**config.mk**
```make
export PLATFORM = asap7
export DESIGN_NAME = serial_frame_transmitter
export DESIGN_NICKNAME = d
export VERILOG_FILES = /design/src/rtl/serial_frame_transmitter.sv
export SDC_FILE = /design/constraint.sdc
export NUM_CORES = 1
export LEC_CHECK = 0
export BUFFER_PORTS_ARGS = -buffer_cell BUFx3_ASAP7_75t_R
export CAP_MARGIN = 5
export CORE_ASPECT_RATIO = 0.75
export CORE_MARGIN = 1
export CORE_UTILIZATION = 51
export CORNER = BC
export CTS_CLUSTER_DIAMETER = 30
export DETAILED_ROUTE_END_ITERATION = 12
export PLACE_DENSITY = 0.65
export SLEW_MARGIN = 40
export SYNTH_ARGS = -nofsm -noshare
export SYNTH_HDL_FRONTEND = slang
export SYNTH_SLANG_ARGS = --single-unit
```
**constraint.sdc**
```tcl
# times in ps, capacitances in fF
create_clock -name clk -period 880 [get_ports clk]
set_input_delay 176 -clock clk [delete_from_list [all_inputs] [get_ports clk]]
set_output_delay 176 -clock clk [all_outputs]
set_load 10 [all_outputs]
```
**src/rtl/serial_frame_transmitter.sv**
```systemverilog
// Buffers a payload and sends SOF SOF SPACE LEN PAYLOAD EOF EOF as 8E1 UART bytes; tx falls 2 clocks after the last payload handshake.
// pl_ready is low from that handshake until done; host_ready low stalls only before a start bit, never mid-byte.
module serial_frame_transmitter #(
   parameter int         CLK_FREQ    = 50000000,
   parameter int         BAUD_RATE   = 115200,
   parameter int         MAX_PAYLOAD = 16,
   parameter int         GAP_BITS    = 1,
   parameter logic [7:0] SOF_BYTE    = 8'hFF,
   parameter logic [7:0] SPACE_BYTE  = 8'h00,
   parameter logic [7:0] EOF_BYTE    = 8'hEE
) (
   input  logic       clk,
   input  logic       rst,
   input  logic [7:0] pl_data,
   input  logic       pl_valid,
   input  logic       pl_last,
   output logic       pl_ready,
   input  logic       host_ready,
   output logic       tx,
   output logic       busy,
   output logic       done
);

   localparam int BIT_TICKS = CLK_FREQ / BAUD_RATE;
   localparam int GAP_TICKS = GAP_BITS * BIT_TICKS;
   localparam int MAX_TICKS = (GAP_TICKS > BIT_TICKS) ? GAP_TICKS : BIT_TICKS;
   localparam int TW        = $clog2(MAX_TICKS + 1);
   localparam int AW        = (MAX_PAYLOAD > 1) ? $clog2(MAX_PAYLOAD) : 1;

   typedef enum logic [2:0] {S_IDLE, S_WAIT_HOST, S_SHIFT, S_GAP, S_DONE} state_t;

   state_t          r_state;
   logic [7:0]      r_buf [0:(2**AW)-1];
   logic [7:0]      r_cnt;
   logic [7:0]      r_len;
   logic [8:0]      r_idx;
   logic [TW-1:0]   r_tick;
   logic [3:0]      r_bit;
   logic [10:0]     r_frame;
   logic            r_launch;
   logic            r_tx;
   logic            r_busy;
   logic            r_done;
   logic            r_pl_ready;

   logic [7:0]      w_byte;
   logic [AW-1:0]   w_pidx;
   logic            w_wr;
   logic            w_tick_end_bit;
   logic            w_tick_end_gap;
   logic            w_byte_end;
   logic            w_frame_end;
   logic            w_slot_free;
   logic            w_start;

   assign tx       = r_tx;
   assign busy     = r_busy;
   assign done     = r_done;
   assign pl_ready = r_pl_ready;

   assign w_wr           = (r_state == S_IDLE) && !r_launch && pl_valid && r_pl_ready;
   assign w_pidx         = AW'(r_idx - 9'd4);
   assign w_tick_end_bit = (r_tick == TW'(BIT_TICKS - 1));
   assign w_tick_end_gap = (r_tick == TW'(GAP_TICKS - 1));
   assign w_byte_end     = (r_state == S_SHIFT) && w_tick_end_bit && (r_bit == 4'd10);
   assign w_frame_end    = w_byte_end && (r_idx == ({1'b0, r_len} + 9'd6));

   // r_idx already points at the next byte, so the stop-bit end of a non-final byte can start the next one directly.
   assign w_slot_free = (r_state == S_WAIT_HOST)
                     || ((r_state == S_GAP) && w_tick_end_gap)
                     || (w_byte_end && !w_frame_end && (GAP_TICKS == 0));
   assign w_start     = w_slot_free && host_ready;

   always_comb begin
      w_byte = EOF_BYTE;
      if (r_idx < 9'd2)
         w_byte = SOF_BYTE;
      else if (r_idx == 9'd2)
         w_byte = SPACE_BYTE;
      else if (r_idx == 9'd3)
         w_byte = r_len;
      else if (r_idx < ({1'b0, r_len} + 9'd4))
         w_byte = r_buf[w_pidx];
   end

   always_ff @(posedge clk) begin
      if (w_wr)
         r_buf[r_cnt[AW-1:0]] <= pl_data;
   end

   always_ff @(posedge clk or posedge rst) begin
      if (rst) begin
         r_state    <= S_IDLE;
         r_cnt      <= '0;
         r_len      <= '0;
         r_idx      <= '0;
         r_tick     <= '0;
         r_bit      <= '0;
         r_frame    <= '1;
         r_launch   <= 1'b0;
         r_tx       <= 1'b1;
         r_busy     <= 1'b0;
         r_done     <= 1'b0;
         r_pl_ready <= 1'b0;
      end else begin
         r_done <= 1'b0;
         case (r_state)
            S_IDLE: begin
               if (r_launch) begin
                  r_launch <= 1'b0;
                  r_idx    <= '0;
                  r_busy   <= 1'b1;
                  r_state  <= S_WAIT_HOST;
               end else begin
                  r_pl_ready <= 1'b1;
                  if (w_wr) begin
                     r_cnt <= r_cnt + 8'd1;
                     if (pl_last || (r_cnt == 8'(MAX_PAYLOAD - 1))) begin
                        r_len      <= r_cnt + 8'd1;
                        r_launch   <= 1'b1;
                        r_pl_ready <= 1'b0;
                     end
                  end
               end
            end
            S_WAIT_HOST: begin
               r_tx <= 1'b1;
            end
            S_SHIFT: begin
               if (w_tick_end_bit) begin
                  r_tick <= '0;
                  if (r_bit == 4'd10) begin
                     r_bit <= '0;
                     if (w_frame_end) begin
                        r_done  <= 1'b1;
                        r_busy  <= 1'b0;
                        r_cnt   <= '0;
                        r_state <= S_DONE;
                     end else if (GAP_TICKS > 0) begin
                        r_state <= S_GAP;
                     end else begin
                        r_state <= S_WAIT_HOST;
                     end
                  end else begin
                     r_bit   <= r_bit + 4'd1;
                     r_tx    <= r_frame[1];
                     r_frame <= {1'b1, r_frame[10:1]};
                  end
               end else begin
                  r_tick <= r_tick + 1'b1;
               end
            end
            S_GAP: begin
               if (w_tick_end_gap) begin
                  r_tick  <= '0;
                  r_state <= S_WAIT_HOST;
               end else begin
                  r_tick <= r_tick + 1'b1;
               end
            end
            S_DONE: begin
               r_pl_ready <= 1'b1;
               r_state    <= S_IDLE;
            end
            default: r_state <= S_IDLE;
         endcase

         if (w_start) begin
            r_frame <= {1'b1, ^w_byte, w_byte, 1'b0};
            r_tx    <= 1'b0;
            r_idx   <= r_idx + 9'd1;
            r_tick  <= '0;
            r_bit   <= '0;
            r_state <= S_SHIFT;
         end
      end
   end

endmodule

```
==> results of run 1 <==
metal layers:
metal / global-route usage (%) / vias to the layer above
M5: 1.67 / 0
M4: 2.33 / 34
M2: 29.6 / 5432
M3: 16.4 / 505
M6: 0 / 0
M1: - / 3738
M7: 0 / -
worst max-delay path: cells and delay by family, from the launching register on:
| family | cells | cell delay (ps) |
|---|---|---|
| AOI/OAI and AO/OA | 3 | 55 |
| xor gates and xnor gates | 2 | 52 |
| buffers and inverters | 3 | 102 |
| DFF | 1 | 53 |
| and+or+nand+nor | 4 | 69 |
worst min-delay path by stage:
stage	from	end	slack [ps]	cells past startpoint
finish	busy	busy	40	1
detailed placement	busy	busy	40	1
global route	busy	busy	41	1
CTS	busy	busy	40	1
floorplan	busy	busy	38	1
global placement	busy	busy	39	1
power by group through the flow:
stage | Clock, mW | Sequential, mW | Combinational [mW]
2_1_floorplan | 0 | 0.544 | 0.660
3_3_place_gp | 0 | 0.583 | 0.671
3_5_place_dp | 0 | 0.572 | 0.690
4_1_cts | 0.293 | 0.563 | 0.691
5_1_grt | 0.302 | 0.569 | 0.724
6_report | 0.292 | 0.563 | 0.695
flip-flops by register name (all words and copies together), names as in the netlist:
| name | flops |
|---|---|
| r_launch | 1 |
| r_cnt | 8 |
| r_bit | 4 |
| busy | 1 |
| r_frame | 9 |
| r_buf | 128 |
| r_len | 8 |
| tx | 1 |
| pl_ready | 1 |
| r_tick | 9 |
| r_state | 3 |
| r_idx | 9 |
| done | 1 |
cell families (layout without fill, tap and decap cells):
| logic type | count (synthesis) | count (layout) |
|---|---|---|
| adder cells (fa/ha/maj) | 1 | 1 |
| XOR/XNOR | 21 | 21 |
| AND/OR/NAND/NOR | 359 | 359 |
| flip-flops | 183 | 183 |
| AO/OA/AOI/OAI | 351 | 351 |
| buffers and inverters | 191 | 169 |
| other | 1 | 55 |
area by class of cell:
class                   instances  area [µm²]
clock buffers                  24        5.09
clock inverters                 8       0.875
fillers                      1442         125
inverters                     114        5.04
multi-input cells             732        72.5
flip-flops and latches        183        58.2
well taps                     106        3.09
tie cells                      55        2.41
repair buffers                 23        2.65
per-stage QoR:
step	hold slack [ps]	area [µm²]	power, mW	setup slack, ps
2_1_floorplan	38.0	144	1.20	477
3_3_place_gp	39.2	143	1.25	446
3_5_place_dp	39.5	144	1.26	445
4_1_cts	39.7	150	1.55	508
5_1_grt	41.4	150	1.60	502
6_report	39.6	150	1.55	473
cells in the final DEF, fill, tap and decap left out, types with 4 or more instances in the layout:
cell,count
BUFx3,17
OR4x1,6
XNOR2x2,13
OA211x2,67
INVx3,5
INVx1,111
OA21x2,70
AOI21x1,7
BUFx6f,4
OR3x1,24
AO221x1,6
AND3x1,50
OR2x2,12
AO32x1,4
AO21x1,155
AND2x2,38
TIEHIx1,55
AOI221x1,4
DFFHQNx1,128
OAI21x1,18
DFFASRHQNx1,55
NAND2x1,106
XOR2x2,5
BUFx10,16
NOR2x1,96
AND4x1,9
OA33x2,10
==> metrics.txt, run 1 <==
cells on worst reg2reg path=12; Hold Crit Class=flip-flop to flip-flop; cells along the critical path=BUFx6f > BUFx6f > INVx1 > OA211x2 > OR3x1 > AOI211x1 > OR3x1 > OAI22x1 > XNOR2x2 > XNOR2x2 > NAND3x1 > AND3x1; Overall Global Routing Usage=roughly a tenth; number of setup violations in the final report=0; Routed M3 length=between 1000 and 1500 µm; internal reg-to-reg setup slack=473 ps; first-pass iteration count of the detailed router=6; largest incremental delay on the critical path=around 54 ps; post_cts resized=0; signed area change from the synthesized netlist to the final layout=5.48%; net switching power of the design=roughly 540 µW; kind of end point of the critical path=flip-flop; area share of fa/ha/maj cells after synthesis=less than 1%; number of warnings reported in the yosys synthesis log=1; area share of xor/xnor cells in the synthesized design=under 10%; time the final worst path needs with I/O delays and setup=~400 ps; worst vdd ir=2.82 mV; power per cell area=10300 mW/mm²; synthesized area divided by synthesized cell count=0.128 µm²; Placed Cells=approximately 1200; number of setup buffers added after CTS=0; CTS buffer count=17; wire length per cell=2.32 µm; clock power share=18.8%; IO buf count=16; root cell of the clock tree=BUFx4; routed length on M2=1400 µm; wire length of the first global-routing pass=~4400 µm; via count=~10000; DPL Wire Length=1980 µm; Max stage delay cell, worst path=INVx1; ranking of synthesized cells by instance count=AO21x1, DFFHQNx1, INVx1, NAND2x1, NOR2x1; Worst EP required=roughly 930 ps; count of state elements after synthesis=about 180; Die X-Extent=~21 µm; share of layout cells above drive strength 1=25.0%; max-slew violation count=0; share of total power in combinational logic=44.8%; number of global-route vias before repair=8070; transition at the pin with the smallest max-transition slack=198 ps; maximum fanout along the worst path=82; portion of synthesized cell area occupied by the leading cell type=roughly a quarter; final layout net count=between 1000 and 1500; number of cells in the finished layout apart from fillers=1245; worst clock skew on the final layout=between 5 and 6 ps; Post-synth ARST share=between 30% and 40%; area fraction in compound gates after synthesis=about a quarter; post-layout utilization of the core=between 50% and 60%; Unique masters post-synth=47; CTS hold repair buffers=0; Critical R2R Launch=r_idx[1]; setup repair after global routing missed its margin=false; top flip-flop cell by instance count after synthesis=DFFHQNx1; Cells after Synth=1107; Lkg Pwr=91.4 nW; clock net sink count=roughly 180; full die area=roughly 350 µm²; clk slew on worst S/H paths=roughly 15 ps; ant diodes=0; maximum number of pins on one net before global-route repair=between 80 and 90; cell-internal power=1.01 mW; terminus of the critical flop-to-flop path=r_frame[9]; crit path DAT=around 460 ps; initial core utilization=approximately 52%; uppermost routed layer=M5; H-Tree Depth=4; global route overflow=0; floorplan row count=53; M4 wirelength from detailed routing=~280 µm; critical path endpoint=r_frame[9]; main combinational cell family by area after synthesis=compound AO/OA/AOI/OAI gates; total wire length after detailed routing=around 2900 µm; Post-Synthesis Cell Area=142 µm²; period utilisation layout=a little under half; max_cap viols=0; total negative slack=0 ps; result of the run=finished clean; DRC errors left=0; insertion delay of the later-clocked pin in the worst-skew pair=between 60 and 70 ps; area of the core region=about 280 µm²; GPL Wtd Cong=approximately 0.57; chip height=between 15 and 20 µm; Max Root-Sink Buffers=2; count of nets left with antenna violations after detail routing=0; initial detailed-routing violation count=between 200 and 300; switching fraction of total power=35.0%; slew margin rel.=between 30% and 40%; simple-gate portion of the synthesized area=between 20% and 30%; cell type with the highest aggregate area in the netlist=DFFHQNx1; startpoint-to-endpoint class of the critical path=flip-flop to flip-flop; hold violation total from the final report=0; peak clock frequency supported by timing=between 2000 and 2500 MHz; Worst Setup Start Kind=flip-flop; routed via count divided by cell count=roughly 7.8; relative contribution of sequential cells to total power=36.3%; launch point of the worst path=r_idx[1]; TritonCTS clock tree=done; biggest area contributors in the synthesized netlist=DFFHQNx1, DFFASRHQNx1, AO21x1; Top-Level Pins=17; sequential area share after synthesis=approximately two fifths; dominant cell by count in the synthesized netlist=AO21x1
(Power assumes the default switching activity.)
==> run 2, diff against run 1 <==
- ABC_AREA: unset -> 1
- PLACE_DENSITY: 0.65 -> 0.68
- clock period: 880 -> 330 ps (I/O delays scaled with it)
==> metrics.txt, run 2 <==
most frequent cells in the layout=AO21x1, NOR2x1, DFFHQNx1; startpoint-to-endpoint class of the critical path=flip-flop to flip-flop; count of buffering cells on the critical path with inverters included=2 (-1); chip height=16.7 µm (+1.7%); slew margin rel.=59.5% (+21 points); share of layout cells above drive strength 1=20.8% (-4.2 points); dominant cell by count in the synthesized netlist=AO21x1; Max Root-Sink Buffers=2 (unchanged); maximum fanout along the worst path=8 (-90%); full die area=362 µm² (+3.5%); period utilisation layout=95.9% (+50 points); setup repair after global routing missed its margin=false; Lkg Pwr=107 nW (+17%); DRC errors left=0 (unchanged); area of the core region=286 µm² (+3.9%); flip-flop and latch area=58.2 µm² (unchanged); crit path DAT=365 ps (-92 ps); maximum number of pins on one net before global-route repair=36 (-57%); cell type with the highest aggregate area in the netlist=DFFHQNx1; transition at the pin with the smallest max-transition slack=130 ps (-68.8 ps); top flip-flop cell by instance count after synthesis=DFFHQNx1; total wire length after detailed routing=3050 µm (+5.6%); via count=10200 (+4.7%); global route overflow=0 (unchanged); Finished Cell Area=158 µm² (+5.3%); Top-Level Pins=17 (unchanged); cells along the critical path=INVx1 > AOI21x1 > OAI21x1 > OAI21x1 > NAND2x2 > OAI21x1 > AOI21x1 > NAND2x1 > AOI21x1 > XNOR2x2 > XNOR2x1 > INVx2 > NAND2x1 > AOI21x1; Worst path top cell family by delay=compound AO/OA/AOI/OAI gates; most common cell after layout, fill and taps aside=AO21x1; GPL Wtd Cong=0.595 (+4.3%); clk slew on worst S/H paths=16 ps (about the same); initial core utilization=51.7% (about the same); Post-synth ARST share=30.1% (unchanged); Overall Global Routing Usage=10.4% (+0.25 points); DPL Wire Length=2220 µm (+12%); max FFs per register=128 (unchanged); ant diodes=0 (unchanged); wire length of the first global-routing pass=4740 µm (+6.6%); signed area change from the synthesized netlist to the final layout=6.84%; kind of end point of the critical path=flip-flop; IO buf count=16 (unchanged); number of global-route vias before repair=8777 (+8.8%); Unique masters post-synth=45 (-4.3%); time the final worst path needs with I/O delays and setup=317 ps (-90.0 ps); floorplan row count=54 (+1.9%); biggest area contributors in the synthesized netlist=DFFHQNx1, DFFASRHQNx1, AO21x1; Cells after Synth=1149 (+3.8%); final layout net count=1220 (+7.1%); power per cell area=9190 mW/mm² (-11%); Die X-Extent=21.7 µm (+1.8%); first-pass iteration count of the detailed router=4 (-2); combined area of the multi-input logic cells=78.5 µm² (+8.3%); count of fill cells added during filler insertion=1513 (+4.9%); routed via count divided by cell count=7.65 (-1.9%); root cell of the clock tree=BUFx4; max-slew violation count=0 (unchanged); count of nets left with antenna violations after detail routing=0 (unchanged); portion of synthesized cell area occupied by the leading cell type=25.3% (-1.0 points); insertion delay of the later-clocked pin in the worst-skew pair=66 ps (about the same); peak clock frequency supported by timing=3160 MHz (+28%); worst clock skew on the final layout=5.91 ps (+0.00694 ps); number of setup violations in the final report=0 (unchanged); ranking of synthesized cells by instance count=AO21x1, NOR2x1, DFFHQNx1, INVx1, NAND2x1; max_cap viols=0 (unchanged); clock net sink count=183 (unchanged); H-Tree Depth=4 (unchanged); result of the run=finished clean; post_cts resized=0 (unchanged); worst vdd ir=3.68 mV (+30%); number of setup buffers added after CTS=0 (unchanged); Max stage delay cell, worst path=DFFASRHQNx1; count of state elements after synthesis=183 (unchanged); Post-Place Cell Area=153 µm² (+6.1%); total negative slack=0 ps (unchanged); initial detailed-routing violation count=189 (-26%); Post-Synthesis Cell Area=148 µm² (+4.0%); CTS hold repair buffers=0 (unchanged); Worst EP required=378 ps (-552 ps); Worst Setup Start Kind=flip-flop; synthesized area divided by synthesized cell count=0.129 µm² (+0.16%); CTS buffer count=17 (unchanged); hold violation total from the final report=0 (unchanged); largest incremental delay on the critical path=59 ps (+4 ps); most used cell along the critical path=AOI21x1; Hold Crit Class=input pin to flip-flop; sequential area share after synthesis=39.4% (-1.6 points); TritonCTS clock tree=done; wire length per cell=2.30 µm (-0.99%); number of warnings reported in the yosys synthesis log=1 (unchanged)
## run 2: cell types whose count changed after synthesis, moves of 10 or more
| cell | before | now |
|---|---|---|
| AND2x2 | 38 | 28 |
| NAND3x1 | 2 | 12 |
| OA211x2 | 67 | 5 |
| NOR2x1 | 96 | 136 |
| OAI21x1 | 18 | 46 |
| OA21x2 | 70 | 80 |
| AOI21x1 | 7 | 56 |
| OA22x2 | 0 | 13 |
| NAND2x1 | 106 | 94 |
| OR3x1 | 24 | 3 |
| XOR2x2 | 5 | 17 |
| AO21x1 | 155 | 165 |
| OA33x2 | 10 | 0 |
## run 2: routing by layer
metal  wire (µm)  vias up  track usage, %
M7             0        -               0
M6             1        0               0
M5            24        2            1.37
M4           320       29            2.70
M3          1290      574            17.5
M2          1410     5672            29.8
M1             -     3884               -
## run 2: path summary, 6_finish.rpt
check                           start           to  slack, ps  cells after the start
max in group asynchronous         rst     r_len[4]        221                      3
min in group asynchronous         rst     r_bit[3]         26                      2
hold reg to reg            r_frame[6]   r_frame[6]         38                      1
setup reg to reg             r_len[4]   r_frame[9]         13                     14
setup / recovery             r_len[4]   r_frame[9]         13                     14
hold / removal             pl_data[4]  r_buf[7][4]         25                      2
## run 2: metrics by stage
| stage | worst slack, ps | utilization [%] | cells | hold WS, ps | total power [mW] |
|---|---|---|---|---|---|
| 2_1_floorplan | 37.2 | - | 1203 | 36.8 | 0.794 |
| 3_3_place_gp | 24.0 | 53.4 | 1296 | 37.8 | 0.803 |
| 3_5_place_dp | 19.5 | 53.4 | 1296 | 38.1 | 0.803 |
| 4_1_cts | 16.9 | 55.2 | 1328 | 25.3 | 1.45 |
| 5_1_grt | 2.76 | 55.2 | 1328 | 23.3 | 1.48 |
| 6_report | 13.4 | 55.2 | 1328 | 24.8 | 1.45 |
## run 2: final cells by class
class	count	area share, %
timing repair buffer	51	2.98
tie	55	1.52
inverter	125	3.60
sequential	183	36.9
clock inverter	12	0.942
clock buffer	20	2.33
tap	108	2.00
multi-input combinational	774	49.8
## run 2: where the power goes
group	total [mW]	internal, mW	switching [mW]
registers	0.749	0.749	0
clock network	0.673	0.331	0.342
logic	0.0283	0.00470	0.0236
total	1.45	1.08	0.366
## run 2: logic make-up after synthesis
| group | after synthesis | synth area share, % |
|---|---|---|
| xor+xnor | 25 | 2.75 |
| compound gates | 399 | 28.2 |
| simple gates | 349 | 22.1 |
| fa+ha+maj | 1 | 0.0888 |
| buf+inv | 191 | 7.41 |
| other cells | 1 | 0.0296 |
| flops | 183 | 39.4 |
==> run 3, diff against run 2 <==
- CELL_PAD_IN_SITES_DETAIL_PLACEMENT: unset -> 2
- CELL_PAD_IN_SITES_GLOBAL_PLACEMENT: unset -> 2
- CORE_UTILIZATION: 51 -> 39
- PLACE_DENSITY: 0.68 -> 0.75
==> metrics.txt, run 3 (same netlist as run 2, synthesis figures left out) <==
result of the run=finished clean; terminus of the critical flop-to-flop path=r_frame[9]; routed length on M2=1800 µm (+28%); wire length per cell=2.63 µm (+14%); number of global-route vias before repair=9569 (+9.0%); time the final worst path needs with I/O delays and setup=318 ps (+0.988 ps); Top-Level Pins=17 (unchanged); worst vdd ir=6.82 mV (+85%); DRC errors left=0 (unchanged); cells along the critical path=INVx1 > AOI21x1 > OAI21x1 > OAI21x1 > NAND2x2 > OAI21x1 > AOI21x1 > NAND2x1 > AOI21x1 > XNOR2x2 > XNOR2x1 > INVx2 > NAND2x1 > AOI21x1; final layout net count=1227 (+0.57%); Hold Crit Class=input pin to flip-flop; GPL Wtd Cong=0.567 (-4.8%); initial detailed-routing violation count=195 (+3.2%); H-Tree Depth=4 (unchanged); kind of end point of the critical path=flip-flop; hold violation total from the final report=0 (unchanged); number of setup violations in the final report=0 (unchanged); ant diodes=0 (unchanged); Worst Setup Start Kind=flip-flop; post-layout utilization of the core=43.3% (-12 points); share of layout cells above drive strength 1=21.3% (+0.45 points); CTS hold repair buffers=0 (unchanged); post_cts resized=0 (unchanged); internal reg-to-reg setup slack=12 ps (about the same); clock net sink count=183 (unchanged); total negative slack=0 ps (unchanged); area of the core region=375 µm² (+31%); largest incremental delay on the critical path=60 ps (about the same); Hold Path Depth=2 (unchanged); slew margin rel.=56.5% (-3.0 points); root cell of the clock tree=BUFx8; Routed M3 length=1490 µm (+15%); peak clock frequency supported by timing=3150 MHz (-0.31%); pre-CTS WS=19.5 ps (-0.00190 ps); initial core utilization=39.4% (-12 points); maximum fanout along the worst path=6 (-2); Max Root-Sink Buffers=2 (unchanged); floorplan row count=62 (+15%); number of cells in the finished layout apart from fillers=1351 (+1.7%); wire length of the first global-routing pass=5430 µm (+15%); total wire length after detailed routing=3550 µm (+16%); Worst EP required=373 ps (-5 ps); IO buf count=16 (unchanged); max-slew violation count=0 (unchanged); most frequent cells in the layout=AO21x1, NOR2x1, DFFHQNx1; crit path DAT=361 ps (-4 ps); clk slew on worst S/H paths=12 ps (-4 ps); transition at the pin with the smallest max-transition slack=139 ps (+9.57 ps); CTS buffer count=17 (unchanged); maximum number of pins on one net before global-route repair=29 (-19%); TritonCTS clock tree=done; Overall Global Routing Usage=9.49% (-0.88 points); number of setup buffers added after CTS=0 (unchanged); start point of the worst hold path=pl_data[4]; Placed Cells=1319 (+1.8%); global route overflow=0 (unchanged); insertion delay of the later-clocked pin in the worst-skew pair=63 ps (-3 ps); most common cell after layout, fill and taps aside=AO21x1; max FFs per register=128 (unchanged); full die area=461 µm² (+27%); cells on worst reg2reg path=14 (unchanged); Worst Setup Slack, final=12.4 ps (-0.988 ps); Critical R2R Launch=r_len[4]; period utilisation layout=96.2% (+0.30 points); Endpoint, Worst Hold=r_buf[0][4]; count of nets left with antenna violations after detail routing=0 (unchanged); Lkg Pwr=110 nW (+3.6%); via count=10300 (+1.9%); startpoint-to-endpoint class of the critical path=flip-flop to flip-flop; most used cell along the critical path=AOI21x1; Die X-Extent=24.5 µm (+13%); signed area change from the synthesized netlist to the final layout=9.96%; DPL Wire Length=2620 µm (+18%); first-pass iteration count of the detailed router=4 (unchanged); worst clock skew on the final layout=7.21 ps (+1.30 ps); chip height=18.9 µm (+13%); max_cap viols=0 (unchanged); M4 wirelength from detailed routing=225 µm (-30%); routed via count divided by cell count=7.66 (+0.12%); setup repair after global routing missed its margin=false; power per cell area=10900 mW/mm² (+19%); Max stage delay cell, worst path=DFFASRHQNx1
## run 3: worst max path at each step
| stage | cells after the start | to | start |
|---|---|---|---|
| after floorplan | 14 | r_frame[9] | r_len[4] |
| after global placement | 14 | r_frame[9] | r_len[4] |
| after detailed placement | 12 | r_frame[9] | r_idx[1] |
| after CTS | 13 | r_frame[9] | r_len[4] |
| after global routing | 13 | r_frame[9] | r_len[4] |
| final | 14 | r_frame[9] | r_len[4] |
## run 3: area by class of cell
type	instances	area, µm²
fill	2303	213
multi-input combinational	774	78.5
sequential	183	58.2
clock buffer	22	6.47
inverter	125	5.69
timing repair buffer	58	5.19
tap	124	3.62
tie	55	2.41
clock inverter	10	2.33
## run 3: stage by stage
step                      hold WS, ps  power, mW  cell area (µm²)
after global routing             28.4       1.81              162
after CTS                        28.6       1.78              162
after floorplan                  36.8      0.794              150
after global placement           37.8      0.805              154
after detailed placement         38.5      0.805              154
final                            30.0       1.77              162
## run 3: worst max-delay path: cells and delay by family, from the launching register on
family	cells	cell delay (ps)
AOI/OAI and AO/OA	7	113
DFF	1	60
and+or+nand+nor	3	32
buffers and inverters	2	43
xor gates and xnor gates	2	48
## run 3: power breakdown
part	switching, mW	internal, mW
Combinational	0.0247	0.00502
Sequential	0	0.751
Clock	0.402	0.587
## run 3: metal layers
layer	vias to the layer above	GRT usage (%)	share of wire [%]
M1	3900	-	-
M2	6025	27.4	51
M3	390	16.1	42
M4	34	2.02	6.3
M5	0	1.34	0.96
M6	0	0	0
M7	-	0	0
